--- config.mk ---
export PLATFORM = asap7
export DESIGN_NAME = sb_stream_gen
export DESIGN_NICKNAME = d
export VERILOG_FILES = /design/src/rtl/sb_stream_gen.sv
export SDC_FILE = /design/constraint.sdc
export NUM_CORES = 1
export LEC_CHECK = 0
export BUFFER_PORTS_ARGS = -buffer_cell BUFx2_ASAP7_75t_R
export CAP_MARGIN = 20
export CORE_AREA = 1 1 22.6 24.9
export CORNER = TC
export CTS_CLUSTER_DIAMETER = 30
export DETAILED_ROUTE_END_ITERATION = 7
export DIE_AREA = 0 0 23.6 25.9
export PLACE_DENSITY = 0.76
export SETUP_SLACK_MARGIN = 10.0
export SLEW_MARGIN = 20
export SYNTH_ARGS = -nofsm -noshare
export SYNTH_HDL_FRONTEND = slang
export SYNTH_SLANG_ARGS = --single-unit
--- constraint.sdc ---
# times in ps, capacitances in fF
create_clock -name clk -period 1040 [get_ports clk]
set_input_delay 52 -clock clk [delete_from_list [all_inputs] [get_ports clk]]
set_output_delay 52 -clock clk [all_outputs]
set_load 2 [all_outputs]
--- src/rtl/sb_stream_gen.sv ---
// Stream generator: sends N counting packets plus an all-ones terminator, then checks the
// looped-back responses against the expected increment and counts mismatches.
module sb_stream_gen #(
    parameter int unsigned DW  = 256,
    parameter logic [63:0] ADD = 64'd42
) (
    input  logic          clk,
    input  logic          rst,
    input  logic          start,
    input  logic [31:0]   count,
    input  logic [31:0]   dest_cfg,
    output logic [DW-1:0] tx_data,
    output logic [31:0]   tx_dest,
    output logic          tx_last,
    output logic          tx_valid,
    input  logic          tx_ready,
    input  logic [DW-1:0] rx_data,
    input  logic [31:0]   rx_dest,
    input  logic          rx_last,
    input  logic          rx_valid,
    output logic          rx_ready,
    output logic          busy,
    output logic          done,
    output logic [31:0]   rx_count,
    output logic [31:0]   err_count
);

    typedef enum logic [2:0] {
        StIdle,
        StSend,
        StTerm,
        StWait,
        StDone
    } state_e;

    state_e      state_q, state_d;
    logic [31:0] seq_q, seq_d;
    logic [31:0] n_q, n_d;
    logic [31:0] d_q, d_d;
    logic [31:0] rx_count_q, rx_count_d;
    logic [31:0] err_count_q, err_count_d;

    logic          tx_fire;
    logic          rx_fire;
    logic          rx_is_term;
    logic [DW-1:0] rx_exp;

    // Response sideband carries no information the checker needs.
    logic unused_rx;
    assign unused_rx = ^{rx_dest, rx_last};

    always_comb begin
        tx_valid = 1'b0;
        tx_data  = '0;
        tx_dest  = '0;
        tx_last  = 1'b0;
        rx_ready = 1'b0;
        busy     = 1'b0;
        done     = 1'b0;
        case (state_q)
            StSend: begin
                tx_valid = 1'b1;
                tx_data  = {{(DW-32){1'b0}}, seq_q};
                tx_dest  = d_q;
                tx_last  = 1'b1;
                rx_ready = 1'b1;
                busy     = 1'b1;
            end
            StTerm: begin
                tx_valid = 1'b1;
                tx_data  = '1;
                tx_dest  = d_q;
                tx_last  = 1'b1;
                rx_ready = 1'b1;
                busy     = 1'b1;
            end
            StWait: begin
                rx_ready = 1'b1;
                busy     = 1'b1;
            end
            StDone: done = 1'b1;
            default: ;
        endcase
    end

    assign rx_count  = rx_count_q;
    assign err_count = err_count_q;
    assign tx_fire   = tx_valid & tx_ready;
    assign rx_fire   = rx_valid & rx_ready;

    // Expected response depends only on its index, not on what has been sent so far.
    assign rx_is_term = (rx_count_q == n_q);
    always_comb begin
        if (rx_is_term) begin
            rx_exp = {{(DW-64){1'b1}}, 64'hFFFF_FFFF_FFFF_FFFF + ADD};
        end else begin
            rx_exp = {{(DW-64){1'b0}}, {32'd0, rx_count_q} + ADD};
        end
    end

    always_comb begin
        state_d     = state_q;
        seq_d       = seq_q;
        n_d         = n_q;
        d_d         = d_q;
        rx_count_d  = rx_count_q;
        err_count_d = err_count_q;

        case (state_q)
            StIdle, StDone: begin
                if (start) begin
                    n_d         = count;
                    d_d         = dest_cfg;
                    seq_d       = '0;
                    rx_count_d  = '0;
                    err_count_d = '0;
                    state_d     = (count != 32'd0) ? StSend : StTerm;
                end
            end
            StSend: begin
                if (tx_fire) begin
                    seq_d = seq_q + 32'd1;
                    if (seq_q == n_q - 32'd1) begin
                        state_d = StTerm;
                    end
                end
            end
            StTerm: begin
                if (tx_fire) begin
                    state_d = StWait;
                end
            end
            StWait: ;
            default: state_d = StIdle;
        endcase

        // rx_ready is only high in active states, so this never overlaps a start.
        if (rx_fire) begin
            rx_count_d = rx_count_q + 32'd1;
            if ((rx_data != rx_exp) && (err_count_q != 32'hFFFF_FFFF)) begin
                err_count_d = err_count_q + 32'd1;
            end
            if (rx_is_term) begin
                state_d = StDone;
            end
        end
    end

    always_ff @(posedge clk or posedge rst) begin
        if (rst) begin
            state_q     <= StIdle;
            seq_q       <= '0;
            n_q         <= '0;
            d_q         <= '0;
            rx_count_q  <= '0;
            err_count_q <= '0;
        end else begin
            state_q     <= state_d;
            seq_q       <= seq_d;
            n_q         <= n_d;
            d_q         <= d_d;
            rx_count_q  <= rx_count_d;
            err_count_q <= err_count_d;
        end
    end

endmodule

==> flow_summary.json, run 1 <==
{
  "status": "finished, violations left",
  "violations": "hold timing",
  "cts_root_buffer": "BUFx8_ASAP7_75t_R",
  "post-route-min-period_ps": 712,
  "hpwl_after_detailed_placement_mm": 5.06,
  "grt-ovfl-total": 0,
  "largest_net_degree_at_the_start_of_global_routing": 135,
  "postSynthRegisterBits": 163,
  "max_cap_viol_count": 0,
  "final_hold_viol_count": 2,
  "dieArea_um2": 611,
  "cts_max_level": 4,
  "arrival_ps": 772,
  "min_path_type": "input pin to async pin",
  "die_w_um": 23.6,
  "synth_cell_area_um2": 202,
  "netSwitchingPower_mw": 0.190,
  "io_pins": 715,
  "critPathTopFamily": "simple AND/OR/NAND/NOR gates",
  "clock_skew_ps": 13.8,
  "crit_buf_inv": 0,
  "gp_routability_congestion": 0.679,
  "vdd_drop_max_mv": 2.10,
  "critical_path.cell_chain": "OR4x1, OR5x1, OR5x1, OR3x2, OR5x1, OR3x1, OR4x1, NOR2x1, AND3x1, OA21x2, AO32x1",
  "clk_pin_slew_ps": 15,
  "grt_setup_unrepaired": "no",
  "antenna_left": 0,
  "grt_pass1_wl_mm": 9.19,
  "fmax_mhz": 1400,
  "dr_wl_m4_um": 932,
  "synthesis.area_per_instance_um2": 0.122,
  "route.vias.total": 18400,
  "cts_resized": 0,
  "power.static_leakage_nw": 235,
  "timing.slew.headroom_pct": 22.6,
  "finalMaxSlewViolations": 0,
  "synth-async-reset-ratio_pct": 100,
  "detail_route.vias_per_cell": 7.44,
  "wl_mm": 6.29,
  "power.share.combinational_pct": 27.0,
  "floorplan.rows": 88,
  "ctsLongestPathBuffers": 2,
  "worst_slew_pin_slew_ps": 248,
  "core-area_um2": 512,
  "cts_tree": "done",
  "critical_path_launch_point_type": "flip-flop",
  "global_route.usage.total_pct": 11.9,
  "hold-worst-slack_ps": -0.639,
  "synth_warnings": 1,
  "p_int_mw": 0.365,
  "critPathKind": "flip-flop to flip-flop",
  "setup_violations": 0,
  "port_buffers": 681,
  "drc_errors": 0,
  "fin_area_um2": 256,
  "critical_path_peak_fanout": 27,
  "synth_seq_area_share_pct": 30.6,
  "power.density_mw_per_mm2": 2170,
  "routedWlPerCell_um": 2.54,
  "seq_power_share_pct": 33.1,
  "final_layout_size_suffix_gt1_share_pct": 49.7,
  "floorplan.initialDensity_pct": 39.5,
  "fillers": 2479,
  "clock_power_share_pct": 39.9,
  "antenna-diode-count": 0,
  "worst_skew_pair.late_latency_ps": 88,
  "cpMaxStageDelayCell": "OR5x1_ASAP7_75t_R",
  "syn-instance-count": 1657,
  "routed-wl-m3_mm": 3.06,
  "cp-end-kind": "flip-flop",
  "total_power_mw": 0.555,
  "final.period_utilization_pct": 68.5,
  "cts_buffers": 17,
  "placedInstanceArea_um2": 241,
  "cp.required_ps": 1099,
  "non_filler_instance_count_after_layout": 2476,
  "yosys.cell_types.count": 38,
  "nNetsFinal": 2645,
  "fp.dieH_um": 25.9,
  "wl_m2_mm": 1.89,
  "place.detailed.instances": 2361,
  "worst_path_largest_cell_delay_ps": 76,
  "drt_iter0_markers": 406,
  "crit_top_cell": "OR5x1_ASAP7_75t_R",
  "firstDrtPassIters": 4,
  "synth_top_flop_cell": "DFFASRHQNx1_ASAP7_75t_R",
  "clock_sinks": 163,
  "vias_in_the_first_global_route": 17100,
  "syn2layout_area_growth_pct": 26.7,
  "fin_setup_tns_ps": 0,
  "swShare_pct": 34.2
}
## path summary, 6_finish.rpt
| kind | slack (ps) | cells after the start | startpoint | endpoint |
|---|---|---|---|---|
| hold / removal | -0.6 | 2 | rst | d_q[27]$_DFFE_PP0P_ |
| min in group clk | 4 | 3 | dest_cfg[16] | d_q[16]$_DFFE_PP0P_ |
| setup reg to reg | 328 | 11 | err_count[2]$_DFF_PP0_ | err_count[27]$_DFF_PP0_ |
| setup / recovery | 328 | 11 | err_count[2]$_DFF_PP0_ | err_count[27]$_DFF_PP0_ |
| max in group asynchronous | 815 | 4 | rst | err_count[0]$_DFF_PP0_ |
| hold reg to reg | 73 | 2 | d_q[21]$_DFFE_PP0P_ | d_q[21]$_DFFE_PP0P_ |
## Yosys cell counts (2+ instances only)
cell type / instances / area (um2)
AND2x2_ASAP7_75t_R: 53 / 4.64
AND3x1_ASAP7_75t_R: 64 / 5.60
AND4x1_ASAP7_75t_R: 60 / 6.12
AND5x1_ASAP7_75t_R: 42 / 4.90
AO21x1_ASAP7_75t_R: 76 / 6.65
AO21x2_ASAP7_75t_R: 12 / 1.22
AO221x1_ASAP7_75t_R: 2 / 0.292
AO22x1_ASAP7_75t_R: 2 / 0.262
AO31x2_ASAP7_75t_R: 2 / 0.467
AO32x1_ASAP7_75t_R: 10 / 1.17
AOI211x1_ASAP7_75t_R: 3 / 0.525
AOI21x1_ASAP7_75t_R: 9 / 1.05
BUFx2_ASAP7_75t_R: 317 / 23.1
BUFx6f_ASAP7_75t_R: 5 / 0.729
DFFASRHQNx1_ASAP7_75t_R: 163 / 61.8
INVx1_ASAP7_75t_R: 119 / 5.21
NAND2x1_ASAP7_75t_R: 102 / 8.92
NAND3x1_ASAP7_75t_R: 2 / 0.321
NOR2x1_ASAP7_75t_R: 82 / 7.17
NOR3x1_ASAP7_75t_R: 6 / 0.962
OA211x2_ASAP7_75t_R: 37 / 4.32
OA21x2_ASAP7_75t_R: 85 / 8.68
OA22x2_ASAP7_75t_R: 2 / 0.292
OAI21x1_ASAP7_75t_R: 64 / 7.46
OR2x2_ASAP7_75t_R: 33 / 2.89
OR3x1_ASAP7_75t_R: 70 / 6.12
OR4x1_ASAP7_75t_R: 72 / 7.35
OR5x1_ASAP7_75t_R: 46 / 5.37
XNOR2x2_ASAP7_75t_R: 76 / 12.2
XOR2x2_ASAP7_75t_R: 33 / 5.29
## cell type report
type / count / area (um2) / area share [%]
flip-flops and latches: 163 / 61.8 / 24.1
tie cells: 163 / 7.13 / 2.78
clock inverters: 13 / 2.39 / 0.934
inverters: 119 / 5.29 / 2.07
clock buffers: 19 / 5.66 / 2.21
multi-input cells: 1051 / 111 / 43.4
well taps: 176 / 5.13 / 2.00
repair buffers: 772 / 57.5 / 22.5
## power groups by stage
| stage | clock network, mW | registers (mW) | logic [mW] |
|---|---|---|---|
| after floorplan | 0 | 0.171 | 0.112 |
| after global placement | 0 | 0.186 | 0.141 |
| after detailed placement | 0 | 0.186 | 0.143 |
| after CTS | 0.223 | 0.183 | 0.148 |
| after global routing | 0.229 | 0.185 | 0.157 |
| final | 0.221 | 0.184 | 0.150 |
## through the flow
stage                     worst slack, ps  utilization, %
after floorplan                       237               -
after detailed placement              338            47.1
after CTS                             338            49.6
after global routing                  311            50.0
after global placement                344            47.0
final                                 328            50.0
## layer usage
| metal | vias to the layer above | global-route usage, % | part of all wire [%] |
|---|---|---|---|
| M2 | 9529 | 22.9 | 30 |
| M3 | 1778 | 24.5 | 49 |
| M7 | - | 0 | 0 |
| M1 | 6693 | - | - |
| M4 | 418 | 5.88 | 15 |
| M6 | 2 | 0 | 0.032 |
| M5 | 6 | 4.79 | 6.4 |
## placed cells by master (no fill, tap or decap), types with 53 or more instances in the layout
cell type                synthesis  routed
OAI21x1_ASAP7_75t_R             64      64
BUFx2_ASAP7_75t_R              317     760
TIEHIx1_ASAP7_75t_R              1     163
NOR2x1_ASAP7_75t_R              82      82
AND4x1_ASAP7_75t_R              60      60
OR3x1_ASAP7_75t_R               70      70
XNOR2x2_ASAP7_75t_R             76      76
OA21x2_ASAP7_75t_R              85      85
OR4x1_ASAP7_75t_R               72      72
AND2x2_ASAP7_75t_R              53      53
INVx1_ASAP7_75t_R              119     117
AND3x1_ASAP7_75t_R              64      64
DFFASRHQNx1_ASAP7_75t_R        163     163
NAND2x1_ASAP7_75t_R            102     102
AO21x1_ASAP7_75t_R              76      76
## flip-flops by register name, indices dropped and copies added (netlist names)
register	flops
rx_count	32
n_q	32
seq_q	32
err_count	32
state_q	3
d_q	32
## worst register-to-register path, stage delays in order (launching register included)
cell                     delay, ps
DFFASRHQNx1_ASAP7_75t_R         72
OR4x1_ASAP7_75t_R               66
OR5x1_ASAP7_75t_R               76
OR5x1_ASAP7_75t_R               71
OR3x2_ASAP7_75t_R               53
OR5x1_ASAP7_75t_R               67
OR3x1_ASAP7_75t_R               48
OR4x1_ASAP7_75t_R               58
NOR2x1_ASAP7_75t_R              28
AND3x1_ASAP7_75t_R              37
OA21x2_ASAP7_75t_R              67
AO32x1_ASAP7_75t_R              49
## what timing repair did
item | CTS | global route
setup endpoints to repair | 0 | 0
hold buffers | 64 | 15
setup buffers | 0 | 0
endpoints found under the hold margin | 64 | 15
## kinds of logic after synthesis
kind of cell | after synthesis | share of synthesized area [%]
and+or+nand+nor | 634 | 30.0
buffers and inverters | 442 | 14.4
AOI/OAI and AO/OA | 308 | 16.4
DFF | 163 | 30.6
xor gates and xnor gates | 109 | 8.65
other | 1 | 0.0216
Power figures use the tool's default switching activity.
==> run 2, diff against run 1 <==
--- a/config.mk
+++ b/config.mk
@@ -12,7 +12,7 @@
 export CTS_CLUSTER_DIAMETER = 30
 export DETAILED_ROUTE_END_ITERATION = 7
 export DIE_AREA = 0 0 23.6 25.9
-export PLACE_DENSITY = 0.76
+export PLACE_DENSITY = 0.79
 export SETUP_SLACK_MARGIN = 10.0
 export SLEW_MARGIN = 20
 export SYNTH_ARGS = -nofsm -noshare
==> constraint.sdc (replaced) <==
# times in ps, capacitances in fF
create_clock -name clk -period 605 [get_ports clk]
set_input_delay 30.25 -clock clk [delete_from_list [all_inputs] [get_ports clk]]
set_output_delay 30.25 -clock clk [all_outputs]
set_load 2 [all_outputs]
==> flow_summary.json, run 2 (synthesis gave the netlist of run 1 again) <==
{
  "status": "finished, final reports clean",
  "hold-worst-slack_ps": 3.95,
  "cts_buffers": 17,
  "finalMaxSlewViolations": 0,
  "global_route.usage.total_pct": 12.3,
  "syn2layout_area_growth_pct": 32.1,
  "die_w_um": 23.6,
  "antenna_left": 0,
  "hpwl_after_detailed_placement_mm": 5.20,
  "routed-wl-m3_mm": 3.15,
  "vdd_drop_max_mv": 2.79,
  "fin_setup_tns_ps": 0,
  "setup_violations": 0,
  "clock_skew_ps": 8.33,
  "worstHoldStart": "dest_cfg[24]",
  "routedWlPerCell_um": 2.51,
  "vias_in_the_first_global_route": 17900,
  "post-route-min-period_ps": 582,
  "clock_power_share_pct": 38.4,
  "fmax_mhz": 1720,
  "core-area_um2": 512,
  "floorplan.rows": 88,
  "dieArea_um2": 611,
  "clk_pin_slew_ps": 17,
  "r2r.worst_path.cells": 12,
  "grt-ovfl-total": 0,
  "wl_m2_mm": 1.91,
  "grt_setup_unrepaired": "no",
  "endpoint": "err_count[29]$_DFF_PP0_",
  "worst_skew_pair.late_latency_ps": 82,
  "grt_pass1_wl_mm": 9.52,
  "io_pins": 715,
  "largest_net_degree_at_the_start_of_global_routing": 195,
  "critical_path_launch_point_type": "flip-flop",
  "drc_errors": 0,
  "final.period_utilization_pct": 96.2,
  "nNetsFinal": 2775,
  "final_layout_size_suffix_gt1_share_pct": 52.5,
  "wl_mm": 6.54,
  "fillers": 2334,
  "final_hold_viol_count": 0,
  "cts_max_level": 4,
  "seq_power_share_pct": 29.6,
  "route.vias.total": 19300,
  "power.static_leakage_nw": 250,
  "firstDrtPassIters": 4,
  "power.density_mw_per_mm2": 3650,
  "arrival_ps": 652,
  "layout_commonest_cell": "BUFx2_ASAP7_75t_R",
  "detail_route.vias_per_cell": 7.40,
  "cts_root_buffer": "BUFx8_ASAP7_75t_R",
  "cp-end-kind": "flip-flop",
  "ctsLongestPathBuffers": 2,
  "total_power_mw": 0.975,
  "clock_sinks": 163,
  "min_path_type": "input pin to flip-flop",
  "floorplan.initialDensity_pct": 39.5,
  "power.share.combinational_pct": 32.0,
  "layout_common_cells": "BUFx2_ASAP7_75t_R, DFFASRHQNx1_ASAP7_75t_R, TIEHIx1_ASAP7_75t_R",
  "max_cap_viol_count": 0,
  "netSwitchingPower_mw": 0.330,
  "cts_tree": "done",
  "reg2reg_from": "rx_count[9]$_DFFE_PP0P_",
  "number_of_buffers_added_for_setup_after_cts": 0,
  "p_int_mw": 0.645,
  "startpoint": "rx_count[9]$_DFFE_PP0P_",
  "cp.required_ps": 675,
  "gp_routability_congestion": 0.705,
  "swShare_pct": 33.8,
  "port_buffers": 681,
  "dr_wl_m4_mm": 1.03,
  "fp.dieH_um": 25.9,
  "timing.rr.end": "err_count[29]$_DFF_PP0_",
  "critical_path_peak_fanout": 22,
  "timing.slew.headroom_pct": 25.1,
  "drt_iter0_markers": 483,
  "critPathKind": "flip-flop to flip-flop",
  "antenna-diode-count": 0,
  "regToRegSetupSlack_ps": 23,
  "worst_slew_pin_slew_ps": 240
}
[run 2: worst min path at each step]
stage,end,depth (start not counted),slack (ps)
final,d_q[24]$_DFFE_PP0P_,4,4
after global routing,d_q[24]$_DFFE_PP0P_,4,0.2
after CTS,d_q[18]$_DFFE_PP0P_,4,0.1
after detailed placement,d_q[17]$_DFFE_PP0P_,2,57
after global placement,d_q[17]$_DFFE_PP0P_,2,56
after floorplan,rx_count[3]$_DFFE_PP0P_,1,40
[run 2: final cells by class]
class                   instances  area, um2  share of cell area, %
clock buffers                  19       5.58                   2.09
clock inverters                13       3.22                   1.21
inverters                     119       5.31                   1.99
multi-input cells            1055        112                   41.8
flip-flops and latches        163       61.8                   23.1
well taps                     176       5.13                   1.92
tie cells                     163       7.13                   2.67
repair buffers                898       67.2                   25.2
[run 2: stage by stage]
step / setup slack [ps] / utilization [%] / cell area [um2] / cells
3_3_place_gp: 16.8 / 48.2 / 247 / 2426
6_report: 23.0 / 52.2 / 267 / 2606
2_1_floorplan: -21.3 / - / 209 / 1819
5_1_grt: 10.0 / 52.2 / 267 / 2606
4_1_cts: 14.5 / 52.0 / 266 / 2599
3_5_place_dp: 10.0 / 48.2 / 247 / 2426
[run 2: power groups by stage]
stage / Combinational, mW / Clock, mW / Sequential, mW
2_1_floorplan: 0.193 / 0 / 0.294
3_3_place_gp: 0.289 / 0 / 0.293
3_5_place_dp: 0.293 / 0 / 0.294
4_1_cts: 0.309 / 0.377 / 0.288
5_1_grt: 0.325 / 0.388 / 0.289
6_report: 0.312 / 0.375 / 0.288
[run 2: metal layers]
layer  global-route usage [%]  part of all wire, %  vias to the layer above
M1                          -                    -                     6962
M2                       23.8                   29                     9981
M3                       25.4                   48                     1899
M4                       5.59                   16                      427
M5                       5.21                  6.8                        6
M6                          0                0.015                        2
M7                     0.0730                0.046                        -
[run 2: what timing repair did]
item	4_1_cts	5_1_grt
resized for setup	0	2
hold buffers	140	3
endpoints found under the setup margin	1	24
pin swaps	0	1
gates cloned	1	3
endpoints found under the hold margin	123	3
[run 2: worst max-delay path: stages (launching register included)]
cell and delay (ps):
DFFASRHQNx1_ASAP7_75t_R 86, OR4x1_ASAP7_75t_R 65, OR2x2_ASAP7_75t_R 44, OR4x1_ASAP7_75t_R 60, OR3x1_ASAP7_75t_R 42, AO221x1_ASAP7_75t_R 38
AOI21x1_ASAP7_75t_R 14, AND4x1_ASAP7_75t_R 30, AND5x1_ASAP7_75t_R 47, AOI21x1_ASAP7_75t_R 30, BUFx6f_ASAP7_75t_R 36, OA211x2_ASAP7_75t_R 44
AO21x2_ASAP7_75t_R 25
==> run 3, diff against run 2 <==
--- a/config.mk
+++ b/config.mk
@@ -7,11 +7,12 @@
 export LEC_CHECK = 0
 export BUFFER_PORTS_ARGS = -buffer_cell BUFx2_ASAP7_75t_R
 export CAP_MARGIN = 20
-export CORE_AREA = 1 1 22.6 24.9
+export CORE_AREA = 1 1 23.6 23.8
 export CORNER = TC
+export CTS_BUF_LIST = BUFx16f_ASAP7_75t_R
 export CTS_CLUSTER_DIAMETER = 30
 export DETAILED_ROUTE_END_ITERATION = 7
-export DIE_AREA = 0 0 23.6 25.9
+export DIE_AREA = 0 0 24.6 24.8
 export PLACE_DENSITY = 0.79
 export SETUP_SLACK_MARGIN = 10.0
 export SLEW_MARGIN = 20
==> flow_summary.json, run 3 (synthesis gave the netlist of run 1 again) <==
{
  "critical_path.cell_chain": "OR4x1, OR5x1, OR5x1, OR3x2, OR5x1, OR3x1, OR4x1, NOR2x1, AND3x1, OA21x2, AO32x1",
  "grt-ovfl-total": 0,
  "dr_wl_m4_mm": 1.05,
  "timing.slew.headroom_pct": 16.6,
  "layout_commonest_cell": "BUFx2_ASAP7_75t_R",
  "timing.rr.end": "err_count[10]$_DFF_PP0_",
  "grt_pass1_wl_mm": 9.35,
  "drc_errors": 0,
  "dieArea_um2": 610,
  "critical_path_launch_point_type": "flip-flop",
  "power.density_mw_per_mm2": 3700,
  "critical_path_peak_fanout": 14,
  "clock_skew_ps": 14.3,
  "routedWlPerCell_um": 2.55,
  "cp-end-kind": "flip-flop",
  "crit_top_cell": "OR5x1_ASAP7_75t_R",
  "finalCoreUtilization_pct": 50.5,
  "syn2layout_area_growth_pct": 28.0,
  "core-area_um2": 512,
  "power.static_leakage_nw": 241,
  "global_route.usage.total_pct": 12.1,
  "layout_common_cells": "BUFx2_ASAP7_75t_R, DFFASRHQNx1_ASAP7_75t_R, TIEHIx1_ASAP7_75t_R",
  "worst_slew_pin_slew_ps": 267,
  "route.vias.total": 18700,
  "regToRegSetupSlack_ps": 24,
  "total_power_mw": 0.958,
  "arrival_ps": 619,
  "setup_violations": 0,
  "worst_path_largest_cell_delay_ps": 74,
  "wl_m2_mm": 1.91,
  "worst_skew_pair.late_latency_ps": 69,
  "vdd_drop_max_mv": 2.09,
  "min_path_type": "input pin to async pin",
  "cp.required_ps": 644,
  "final.period_utilization_pct": 96.0,
  "antenna_left": 0,
  "worst_slack_ps": 24.3,
  "place.detailed.instances": 2406,
  "gp_routability_congestion": 0.662,
  "cts_max_level": 4,
  "post-route-min-period_ps": 581,
  "status": "finished, final reports clean",
  "reg2reg_from": "err_count[0]$_DFF_PP0_",
  "max_cap_viol_count": 0,
  "clk_pin_slew_ps": 13,
  "io_pins": 715,
  "floorplan.rows": 84,
  "place_worst_setup_slack_ps": 24.6,
  "antenna-diode-count": 0,
  "final_layout_size_suffix_gt1_share_pct": 50.6,
  "ctsLongestPathBuffers": 2,
  "clock_sinks": 163,
  "cts_root_buffer": "BUFx16f_ASAP7_75t_R",
  "hpwl_after_detailed_placement_mm": 5.20,
  "detail_route.vias_per_cell": 7.45,
  "finalMaxSlewViolations": 0,
  "routed-wl-m3_mm": 3.04,
  "fmax_mhz": 1720,
  "final_hold_viol_count": 0,
  "port_buffers": 681,
  "startpoint": "err_count[0]$_DFF_PP0_",
  "largest_net_degree_at_the_start_of_global_routing": 166,
  "firstDrtPassIters": 4,
  "cts_buffers": 17,
  "die_w_um": 24.6,
  "cts_tree": "done",
  "r2r.worst_path.cells": 11,
  "cpMaxStageDelayCell": "DFFASRHQNx1_ASAP7_75t_R",
  "highest-signal-layer": "M5",
  "wl_mm": 6.40,
  "grt_setup_unrepaired": "no",
  "hold-worst-slack_ps": 3.30,
  "nNetsFinal": 2688,
  "non_filler_instance_count_after_layout": 2511,
  "fp.dieH_um": 24.8,
  "endpoint": "err_count[10]$_DFF_PP0_",
  "vias_in_the_first_global_route": 17500,
  "critPathKind": "flip-flop to flip-flop",
  "drt_iter0_markers": 361,
  "floorplan.initialDensity_pct": 39.5
}
==> run 3: per-layer routing <==
layer  vias to the layer above  global-route usage [%]
M3                        1819                    24.7
M5                           0                    4.59
M1                        6784                       -
M4                         375                    6.71
M6                           0                       0
M7                           -                  0.0276
M2                        9734                    23.3
==> run 3: critical path, delay by kind of cell (launching register included) <==
kind            cells  cell delay (ps)
flops               1               74
compound gates      2               82
simple gates        9              398
==> run 3: where the power goes <==
part	switching (mW)	leakage, nW	internal [mW]
Sequential	0.0233	28.7	0.267
Combinational	0.140	202	0.159
Clock	0.160	10.6	0.207
==> run 3: final cells by class <==
cell class / count / area [um2]
sequential: 163 / 61.8
multi-input combinational: 1053 / 111
inverter: 119 / 5.31
tap: 168 / 4.90
clock buffer: 17 / 5.45
timing repair buffer: 813 / 60.4
tie: 163 / 7.13
clock inverter: 15 / 2.19
fill: 2391 / 253
==> run 3: stage by stage <==
stage | setup TNS, ps | instance area, um2
after floorplan | -447 | 209
after global placement | 0 | 246
after detailed placement | 0 | 246
after CTS | 0 | 258
after global routing | 0 | 259
final | 0 | 259
==> run 3: how the worst min path moves through the flow <==
stage | startpoint | to | cells past startpoint
2_1_floorplan | rx_valid | rx_count[3]$_DFFE_PP0P_ | 1
3_3_place_gp | dest_cfg[11] | d_q[11]$_DFFE_PP0P_ | 2
3_5_place_dp | dest_cfg[15] | d_q[15]$_DFFE_PP0P_ | 2
4_1_cts | dest_cfg[15] | d_q[15]$_DFFE_PP0P_ | 3
5_1_grt | dest_cfg[20] | d_q[20]$_DFFE_PP0P_ | 3
6_report | rst | d_q[27]$_DFFE_PP0P_ | 3
==> run 3: repair_timing <==
| action | in CTS | in global routing |
|---|---|---|
| setup endpoints to repair | 0 | 24 |
| hold buffers | 68 | 3 |
| setup buffers | 0 | 0 |
| hold endpoints to repair | 69 | 3 |
| gates resized for setup | 0 | 1 |
